$ cat src/rtl/vending_pkg.sv
// Shared coin codes and coin-acceptor state encodings, used by the acceptor
// and by the downstream vending FSM.
package vending_pkg;

    localparam logic [1:0] COIN_IDLE = 2'b00;
    localparam logic [1:0] COIN_5    = 2'b01;
    localparam logic [1:0] COIN_10   = 2'b10;

    typedef enum logic [1:0] {
        CA_IDLE = 2'b00,
        CA_MEAS = 2'b01,
        CA_JAM  = 2'b10,
        CA_HOLD = 2'b11
    } ca_state_t;

    function automatic logic in_band(input int w, input int lo, input int hi);
        return (w >= lo) && (w <= hi);
    endfunction

endpackage

$ cat src/rtl/sync2.sv
// Two-flop synchronizer for a raw asynchronous input; both flops clear on
// synchronous active-low reset.
module sync2 (
    input  logic clk,
    input  logic rst,
    input  logic i_d,
    output logic o_q
);

    logic r_meta;
    logic r_q;

    always_ff @(posedge clk) begin
        if (!rst) begin
            r_meta <= 1'b0;
            r_q    <= 1'b0;
        end else begin
            r_meta <= i_d;
            r_q    <= r_meta;
        end
    end

    assign o_q = r_q;

endmodule

$ cat src/rtl/coin_acceptor.sv
// Coin classifier: measures synchronized sensor pulse width and emits one
// registered coin code or reject per physical coin, with jam detection.
module coin_acceptor
    import vending_pkg::*;
#(
    parameter int W5_MIN    = 4,
    parameter int W5_MAX    = 7,
    parameter int W10_MIN   = 10,
    parameter int W10_MAX   = 15,
    parameter int JAM_LIMIT = 31,
    parameter int GAP       = 3,
    parameter int CNT_W     = 5
) (
    input  logic       clk,
    input  logic       rst,
    input  logic       sense,
    input  logic       enable,
    output logic [1:0] coin,
    output logic       reject,
    output logic       jam,
    output logic [1:0] state_present
);

    localparam logic [CNT_W-1:0] L_ZERO = '0;
    localparam logic [CNT_W-1:0] L_ONE  = CNT_W'(1);
    localparam logic [CNT_W-1:0] L_JAM  = CNT_W'(JAM_LIMIT);
    localparam logic [CNT_W-1:0] L_GAP  = CNT_W'(GAP);

    logic             w_s_sync;
    ca_state_t        r_state;
    ca_state_t        w_state_nxt;
    logic [CNT_W-1:0] r_cnt;
    logic [CNT_W-1:0] w_cnt_nxt;
    logic [1:0]       r_coin;
    logic [1:0]       w_coin_nxt;
    logic             r_reject;
    logic             w_rej_nxt;
    logic             r_jam;
    logic [CNT_W-1:0] w_cnt_inc;

    sync2 u_sync (
        .clk (clk),
        .rst (rst),
        .i_d (sense),
        .o_q (w_s_sync)
    );

    assign w_cnt_inc = r_cnt + L_ONE;

    always_comb begin
        w_state_nxt = r_state;
        w_cnt_nxt   = r_cnt;
        w_coin_nxt  = COIN_IDLE;
        w_rej_nxt   = 1'b0;
        case (r_state)
            CA_IDLE: begin
                if (w_s_sync) begin
                    w_state_nxt = CA_MEAS;
                    w_cnt_nxt   = L_ONE;
                end
            end
            CA_MEAS: begin
                if (w_s_sync) begin
                    if (r_cnt == L_JAM) w_state_nxt = CA_JAM;
                    else                w_cnt_nxt   = w_cnt_inc;
                end else begin
                    // Falling edge: enable only matters on this cycle.
                    w_state_nxt = CA_HOLD;
                    w_cnt_nxt   = L_ZERO;
                    if (enable && in_band(int'(r_cnt), W5_MIN, W5_MAX))
                        w_coin_nxt = COIN_5;
                    else if (enable && in_band(int'(r_cnt), W10_MIN, W10_MAX))
                        w_coin_nxt = COIN_10;
                    else
                        w_rej_nxt = 1'b1;
                end
            end
            CA_JAM: begin
                if (!w_s_sync) begin
                    w_state_nxt = CA_HOLD;
                    w_cnt_nxt   = L_ZERO;
                    w_rej_nxt   = 1'b1;
                end
            end
            CA_HOLD: begin
                // Any high here is trailing bounce; it restarts the quiet gap.
                if (w_s_sync) begin
                    w_cnt_nxt = L_ZERO;
                end else if (w_cnt_inc == L_GAP) begin
                    w_state_nxt = CA_IDLE;
                    w_cnt_nxt   = L_ZERO;
                end else begin
                    w_cnt_nxt = w_cnt_inc;
                end
            end
            default: begin
                w_state_nxt = CA_HOLD;
                w_cnt_nxt   = L_ZERO;
            end
        endcase
    end

    always_ff @(posedge clk) begin
        if (!rst) begin
            r_state  <= CA_HOLD;
            r_cnt    <= L_ZERO;
            r_coin   <= COIN_IDLE;
            r_reject <= 1'b0;
            r_jam    <= 1'b0;
        end else begin
            r_state  <= w_state_nxt;
            r_cnt    <= w_cnt_nxt;
            r_coin   <= w_coin_nxt;
            r_reject <= w_rej_nxt;
            r_jam    <= (w_state_nxt == CA_JAM);
        end
    end

    assign coin          = r_coin;
    assign reject        = r_reject;
    assign jam           = r_jam;
    assign state_present = r_state;

endmodule
$ cat config.mk
export PLATFORM = ihp-sg13g2
export DESIGN_NAME = coin_acceptor
export DESIGN_NICKNAME = d
export VERILOG_FILES = /design/src/rtl/vending_pkg.sv /design/src/rtl/sync2.sv /design/src/rtl/coin_acceptor.sv
export SDC_FILE = /design/constraint.sdc
export NUM_CORES = 1
export LEC_CHECK = 0
export BUFFER_PORTS_ARGS = -buffer_cell sg13g2_buf_2
export CAP_MARGIN = 10
export CORE_AREA = 22 22 85 88
export DETAILED_ROUTE_END_ITERATION = 16
export DIE_AREA = 0 0 107 110
export PLACE_DENSITY = 0.54
export SLEW_MARGIN = 25
export SYNTH_ARGS = -nofsm -noshare
export SYNTH_HDL_FRONTEND = slang
export SYNTH_SLANG_ARGS = --single-unit
export TNS_END_PERCENT = 10
$ cat constraint.sdc
create_clock -name clk -period 1.5 [get_ports clk]
set_clock_uncertainty 0.15 [all_clocks]
set_input_delay 0.075 -clock clk [delete_from_list [all_inputs] [get_ports clk]]
set_output_delay 0.075 -clock clk [all_outputs]
set_load 0.02 [all_outputs]
==> impl_metrics.csv, run 1 <==
group,metric,value,unit
outcome,outcome,"finished clean",
die,initial_core_util,0.3300,
synthesis,synth-seq-cells,13,
layout,final_cell_area,0.001589,mm2
layout,drive_gt1_frac,0.1207,
synthesis,netlist-cell-type-count,26,
layout,final_nets,121,
sta,finalMaxSlewViolations,0,
synthesis,synthCells,86,
synthesis,yosys.area.top_type,"dfrbpq_1",
die,coreArea,0.004041,mm2
worst_hold_path,min_path_cells,1,
route,vias,632,
route,postRouteAntennaNets,0,
placed_design,dp.cells,108,
clocking,cts_root_buffer,"buf_2",
placed_design,place.gp.congestion,0.4621,
worst_setup_path,r2r.worst_path.cells,4,
sta,setup_violations,0,
placed_design,dp_slack,0.2718,ns
route,drt-metal2-wl,1.194,mm
clocking,cts.clk_slew.worst_paths,0.08,ns
sta,hold-worst-slack,0.1262,ns
global_route,grt_pass1_vias,625,
layout,multi_input_area,624.2,um2
sta,tightest_slew,0.2522,ns
sta,setup_ws,0.1948,ns
route,wl_metal4,33,um
power_and_ir_drop,pwr_density_cell,476.3,mW/mm2
clocking,clockBufferDepth,2,
clocking,tritoncts,"done",
die,die_h,110,um
worst_setup_path,crit_arrival,1.19,ns
worst_hold_path,min_to,"u_sync.o_q$_SDFF_PN0_",
global_route,grt_max_degree,9,
die,n_tap_cell,0,
placed_design,dpl.hpwl,1.680,mm
layout,mostFrequentLayoutCells,"dfrbpq_1, tiehi, buf_2, a21oi_1, nor2_1",
synthesis,yosysWarnings,1,
route,drcViolationCount,0,
layout,final_cell_count_no_fill,116,
clocking,clk_latency,0.18,ns
worst_setup_path,crit_path_cell_trace,"nand3_1 -> nor3_2 -> a21oi_1 -> a221oi_1",
route,via_per_inst,5.448,
clocking,clock_sinks,13,
clocking,cts_buffers,3,
sta,period_needed,1.305,ns
layout,antenna_cells,0,
synthesis,syn_area,0.001334,mm2
layout,final_core_util,0.3934,
synthesis,netlist_top_cells_area,"dfrbpq_1, a21oi_1, a21o_1",
placed_design,postPlaceCellArea,0.001491,mm2
layout,syn2layout_area_growth,19.18,%
clocking,postCtsSetupRepairBufs,0,
worst_hold_path,hold_class,"flop to flop",
sta,fin_crit_sh,0.8701,
synthesis,avgSynthCellArea,15.51,um2
die,num_rows,17,
power_and_ir_drop,ir_drop,3.172,mV
clocking,h-tree-depth,1,
die,dieArea,0.01177,mm2
route,avgRoutedWirePerCell,18.77,um
route,drt-pass1-iter-count,4,
global_route,antenna_found_initial,0,
sta,hold_viol_final,0,
worst_setup_path,cp_max_fo,7,
route,drt-total-wl,2.177,mm
worst_setup_path,setup.worst_path.start_class,"flop",
worst_hold_path,min_from,"u_sync.r_meta$_SDFF_PN0_",
power_and_ir_drop,p_total,0.7570,mW
worst_setup_path,crit_path_max_incr_delay,0.27,ns
sta,rsz0062_at_grt,"false",
sta,fanout_violations,0,
layout,nFillCells,266,
route,wl_metal3,949,um
placed_design,portBuffers,9,
die,ioPinCount,10,
synthesis,yosysSeqAreaShare,0.4776,
global_route,gr-total-overflow,0,
global_route,grt_pass1_wl,3.549,mm
worst_setup_path,crit_slowest_cell,"dfrbpq_1",
sta,slew_headroom,0.8994,
global_route,grt_usage,0.02777,
layout,seqCellArea,636.9,um2
route,dr.first_iter.drc_count,24,
worst_setup_path,r2r_slack,0.19,ns
sta,max_freq,0.7662,GHz
worst_setup_path,cp.required,1.38,ns
worst_setup_path,r2r_start,"r_cnt[0]$_SDFFE_PN0P_",
synthesis,yosysTopAreaCellShare,0.4776,
worst_setup_path,timing.rr.end,"r_cnt[4]$_SDFFE_PN0P_",
power_and_ir_drop,leakage,157.5,nW
die,die_w,107,um
job,maxCapViolations,0,
worst_setup_path,endpoint_kind,"flop",
sta,fin_setup_tns,0,ns
worst_setup_path,crit_type,"flop to flop",
-- registers in the layout, summed over array words and instances, names as in the netlist --
signal         count
coin               2
jam                1
r_cnt              5
reject             1
state_present      2
u_sync.o_q         1
u_sync.r_meta      1
-- cells in the mapped netlist --
library cell  number
a21oi_1            9
a22oi_1            2
nand3b_1           1
nand2_2            1
or2_1              1
and2_1             4
nand3_1            3
nor3_1             1
nor3_2             1
buf_8              1
inv_1              6
buf_2              1
or3_1              1
nor2_1             8
dfrbpq_1          13
and4_1             1
nand4_1            2
nor2b_1            4
xor2_1             1
nand2b_1           4
a221oi_1           2
a21o_1             5
o21ai_1            7
tiehi              1
and3_1             1
nand2_1            5
-- worst max path at each step --
stage                                 end                   startpoint  depth (start not counted)
finish              r_cnt[4]$_SDFFE_PN0P_        r_cnt[0]$_SDFFE_PN0P_                          4
global route        r_cnt[4]$_SDFFE_PN0P_        r_cnt[0]$_SDFFE_PN0P_                          4
CTS                 r_cnt[4]$_SDFFE_PN0P_        r_cnt[0]$_SDFFE_PN0P_                          4
detailed placement  r_cnt[4]$_SDFFE_PN0P_        r_cnt[2]$_SDFFE_PN0P_                          4
global placement    r_cnt[4]$_SDFFE_PN0P_        r_cnt[0]$_SDFFE_PN0P_                          4
floorplan           r_cnt[4]$_SDFFE_PN0P_  state_present[1]$_SDFF_PN1_                          5
-- per-layer routing --
metal,vias to the layer above,global-route usage,part of all wire
Metal1,356,-,-
Metal2,272,0.06944,0.55
Metal3,4,0.04427,0.44
Metal4,0,0,0.015
Metal5,-,0,0
-- kinds of logic (layout without fill, tap and decap cells) --
group,after synthesis,count (layout),share of synthesized area
XOR/XNOR,1,1,0.01088
flip-flops,13,13,0.4776
buffers and inverters,8,26,0.04898
AND/OR/NAND/NOR,38,38,0.2626
other,1,13,0.005442
AO/OA/AOI/OAI,25,25,0.1945
-- worst max-delay path: cells and delay by family (launching register included) --
family | cells | cell delay, ns
DFF | 1 | 0.27
AOI/OAI and AO/OA | 2 | 0.35
and+or+nand+nor | 2 | 0.40
-- what timing repair did --
item,4_1_cts,5_1_grt
setup endpoints to repair,0,0
resized for setup,0,0
endpoints found under the hold margin,6,0
hold buffers,4,0
-- power breakdown --
group	total (mW)	internal [mW]	switching (mW)
Sequential	0.514	0.492	0.0216
Clock	0.116	0.0424	0.0735
Combinational	0.127	0.0594	0.0676
Total	0.757	0.594	0.163
-- layout make-up --
| cell class | count | area share |
|---|---|---|
| Clock buffer | 3 | 0.01712 |
| Clock inverter | 1 | 0.003425 |
| Inverter | 6 | 0.02055 |
| Multi-Input combinational cell | 64 | 0.3927 |
| Sequential cell | 13 | 0.4007 |
| Tie cell | 13 | 0.05936 |
| Timing Repair Buffer | 16 | 0.1062 |
No activity file was read; power rests on OpenSTA's default activity.
==> run 2, diff against run 1 <==
--- a/config.mk
+++ b/config.mk
@@ -11,6 +11,7 @@
 export DETAILED_ROUTE_END_ITERATION = 16
 export DIE_AREA = 0 0 107 110
 export PLACE_DENSITY = 0.54
+export RECOVER_POWER = 50
 export SLEW_MARGIN = 25
 export SYNTH_ARGS = -nofsm -noshare
 export SYNTH_HDL_FRONTEND = slang
==> impl_metrics.csv, run 2 (synthesis gave the netlist of run 1 again) <==
group,metric,value,unit
die,die_w,107,um
sta,tightest_slew,0.2512,ns
placed_design,dp_slack,0.2718,ns
worst_setup_path,endpoint_kind,"flop",
die,initial_core_util,0.3300,
layout,largest_register,"r_cnt",
global_route,grt_pass1_vias,625,
die,dieArea,0.01177,mm2
route,dr.first_iter.drc_count,25,
worst_hold_path,hold_class,"flop to flop",
layout,drive_gt1_frac,0.06034,
layout,final_nets,121,
die,ioPinCount,10,
layout,antenna_cells,0,
global_route,grt_max_degree,9,
power_and_ir_drop,power.switching,0.1626,mW
sta,finalMaxSlewViolations,0,
clocking,tritoncts,"done",
layout,largest_register_ffs,5,
route,drt-total-wl,2.174,mm
worst_hold_path,min_path_cells,1,
sta,fin_crit_sh,0.8692,
placed_design,place.gp.congestion,0.4621,
worst_setup_path,crit_type,"flop to flop",
power_and_ir_drop,pwr_density_cell,478.7,mW/mm2
route,postRouteAntennaNets,0,
clocking,cts.clk_slew.worst_paths,0.08,ns
die,coreArea,0.004041,mm2
power_and_ir_drop,p_int,0.5921,mW
route,drt-pass1-iter-count,4,
clocking,clockBufferDepth,2,
global_route,antenna_found_initial,0,
worst_setup_path,r2r_slack,0.20,ns
power_and_ir_drop,p_seq_frac,0.681,
sta,fin_setup_tns,0,ns
sta,setup_ws,0.1962,ns
sta,fanout_violations,0,
power_and_ir_drop,comb_power_share,0.166,
power_and_ir_drop,ir_drop,3.171,mV
clocking,cts-hold-fix-buffers,4,
clocking,clk_latency,0.18,ns
global_route,grt_pass1_wl,3.549,mm
layout,final_cell_count_no_fill,116,
route,vias,633,
route,via_per_inst,5.457,
placed_design,portBuffers,9,
sta,hold_viol_final,0,
route,avgRoutedWirePerCell,18.74,um
die,die_h,110,um
clocking,postCtsSetupRepairBufs,0,
worst_setup_path,setup.worst_path.start_class,"flop",
route,drcViolationCount,0,
power_and_ir_drop,leakage,157.0,nW
power_and_ir_drop,switching_share,0.2154,
clocking,h-tree-depth,1,
worst_setup_path,r2r_start,"r_cnt[0]$_SDFFE_PN0P_",
worst_setup_path,cp_max_fo,7,
global_route,grt_usage,0.02777,
layout,mostFrequentLayoutCells,"dfrbpq_1, tiehi, buf_1, a21oi_1, nor2_1",
placed_design,dp.cells,108,
power_and_ir_drop,p_total,0.7548,mW
sta,slew_headroom,0.8998,
outcome,outcome,"finished clean",
die,num_rows,17,
worst_setup_path,r2r.worst_path.cells,4,
die,n_tap_cell,0,
worst_setup_path,crit_path_cell_trace,"nand3_1 -> nor3_2 -> a21oi_1 -> a221oi_1",
job,maxCapViolations,0,
worst_setup_path,crit_arrival,1.19,ns
clocking,cts_buffers,3,
worst_setup_path,crit_slowest_cell,"dfrbpq_1",
sta,rsz0062_at_grt,"false",
placed_design,dpl.hpwl,1.680,mm
worst_setup_path,crit_path_max_incr_delay,0.27,ns
clocking,clock_sinks,13,
worst_hold_path,min_from,"u_sync.r_meta$_SDFF_PN0_",
worst_setup_path,cp.required,1.38,ns
clocking,cts_root_buffer,"buf_2",
worst_setup_path,timing.rr.end,"r_cnt[4]$_SDFFE_PN0P_",
sta,setup_violations,0,
power_and_ir_drop,clockPowerShare,0.154,
sta,period_needed,1.304,ns
layout,syn2layout_area_growth,18.23,%
clocking,cts-resized-gates,0,
global_route,gr-total-overflow,0,
sta,max_freq,0.7670,GHz
worst_hold_path,min_to,"u_sync.o_q$_SDFF_PN0_",
==> run 2: cell types whose count changed in the layout (fill, tap and decap cells not counted) <==
cell,previous run,this run
buf_1,3,10
buf_2,12,5
==> run 2: metal layers <==
layer / routed length, um / track usage
Metal2: 1191 / 0.06944
Metal3: 947 / 0.04427
Metal4: 35 / 0
Metal5: 0 / 0
==> run 2: area by class of cell <==
class | instances | area, um2
fillers | 273 | 2464
clock inverters | 1 | 5.443
multi-input cells | 64 | 624.2
clock buffers | 3 | 27.22
repair buffers | 16 | 156.0
inverters | 6 | 32.66
flip-flops and latches | 13 | 636.9
tie cells | 13 | 94.35
==> run 2: how the worst max path moves through the flow <==
stage | depth (start not counted) | endpoint | startpoint
floorplan | 5 | r_cnt[4]$_SDFFE_PN0P_ | state_present[1]$_SDFF_PN1_
global placement | 4 | r_cnt[4]$_SDFFE_PN0P_ | r_cnt[0]$_SDFFE_PN0P_
detailed placement | 4 | r_cnt[4]$_SDFFE_PN0P_ | r_cnt[2]$_SDFFE_PN0P_
CTS | 4 | r_cnt[4]$_SDFFE_PN0P_ | r_cnt[0]$_SDFFE_PN0P_
global route | 6 | coin[0]$_SDFF_PP0_ | rst
finish | 4 | r_cnt[4]$_SDFFE_PN0P_ | r_cnt[0]$_SDFFE_PN0P_
==> run 2: metrics by stage <==
step | cell area (um2) | util | hold WS (ns)
6_report | 1577 | 0.3902 | 0.1262
3_5_place_dp | 1491 | 0.3691 | 0.08556
3_3_place_gp | 1491 | 0.3691 | 0.08469
5_1_grt | 1577 | 0.3902 | 0.1385
4_1_cts | 1589 | 0.3934 | 0.1288
2_1_floorplan | 1421 | - | 0.01000
==> run 2: power groups by stage <==
stage / combinational, mW / sequential [mW] / clock (mW)
global placement: 0.122 / 0.524 / 0
global route: 0.139 / 0.515 / 0.137
detailed placement: 0.121 / 0.525 / 0
finish: 0.125 / 0.514 / 0.116
floorplan: 0.0935 / 0.525 / 0
CTS: 0.128 / 0.513 / 0.123
==> run 2: worst max-delay path, delay by kind of cell (launching register included) <==
kind,cells,cell delay [ns]
AO/OA/AOI/OAI,2,0.35
flip-flops,1,0.27
AND/OR/NAND/NOR,2,0.40
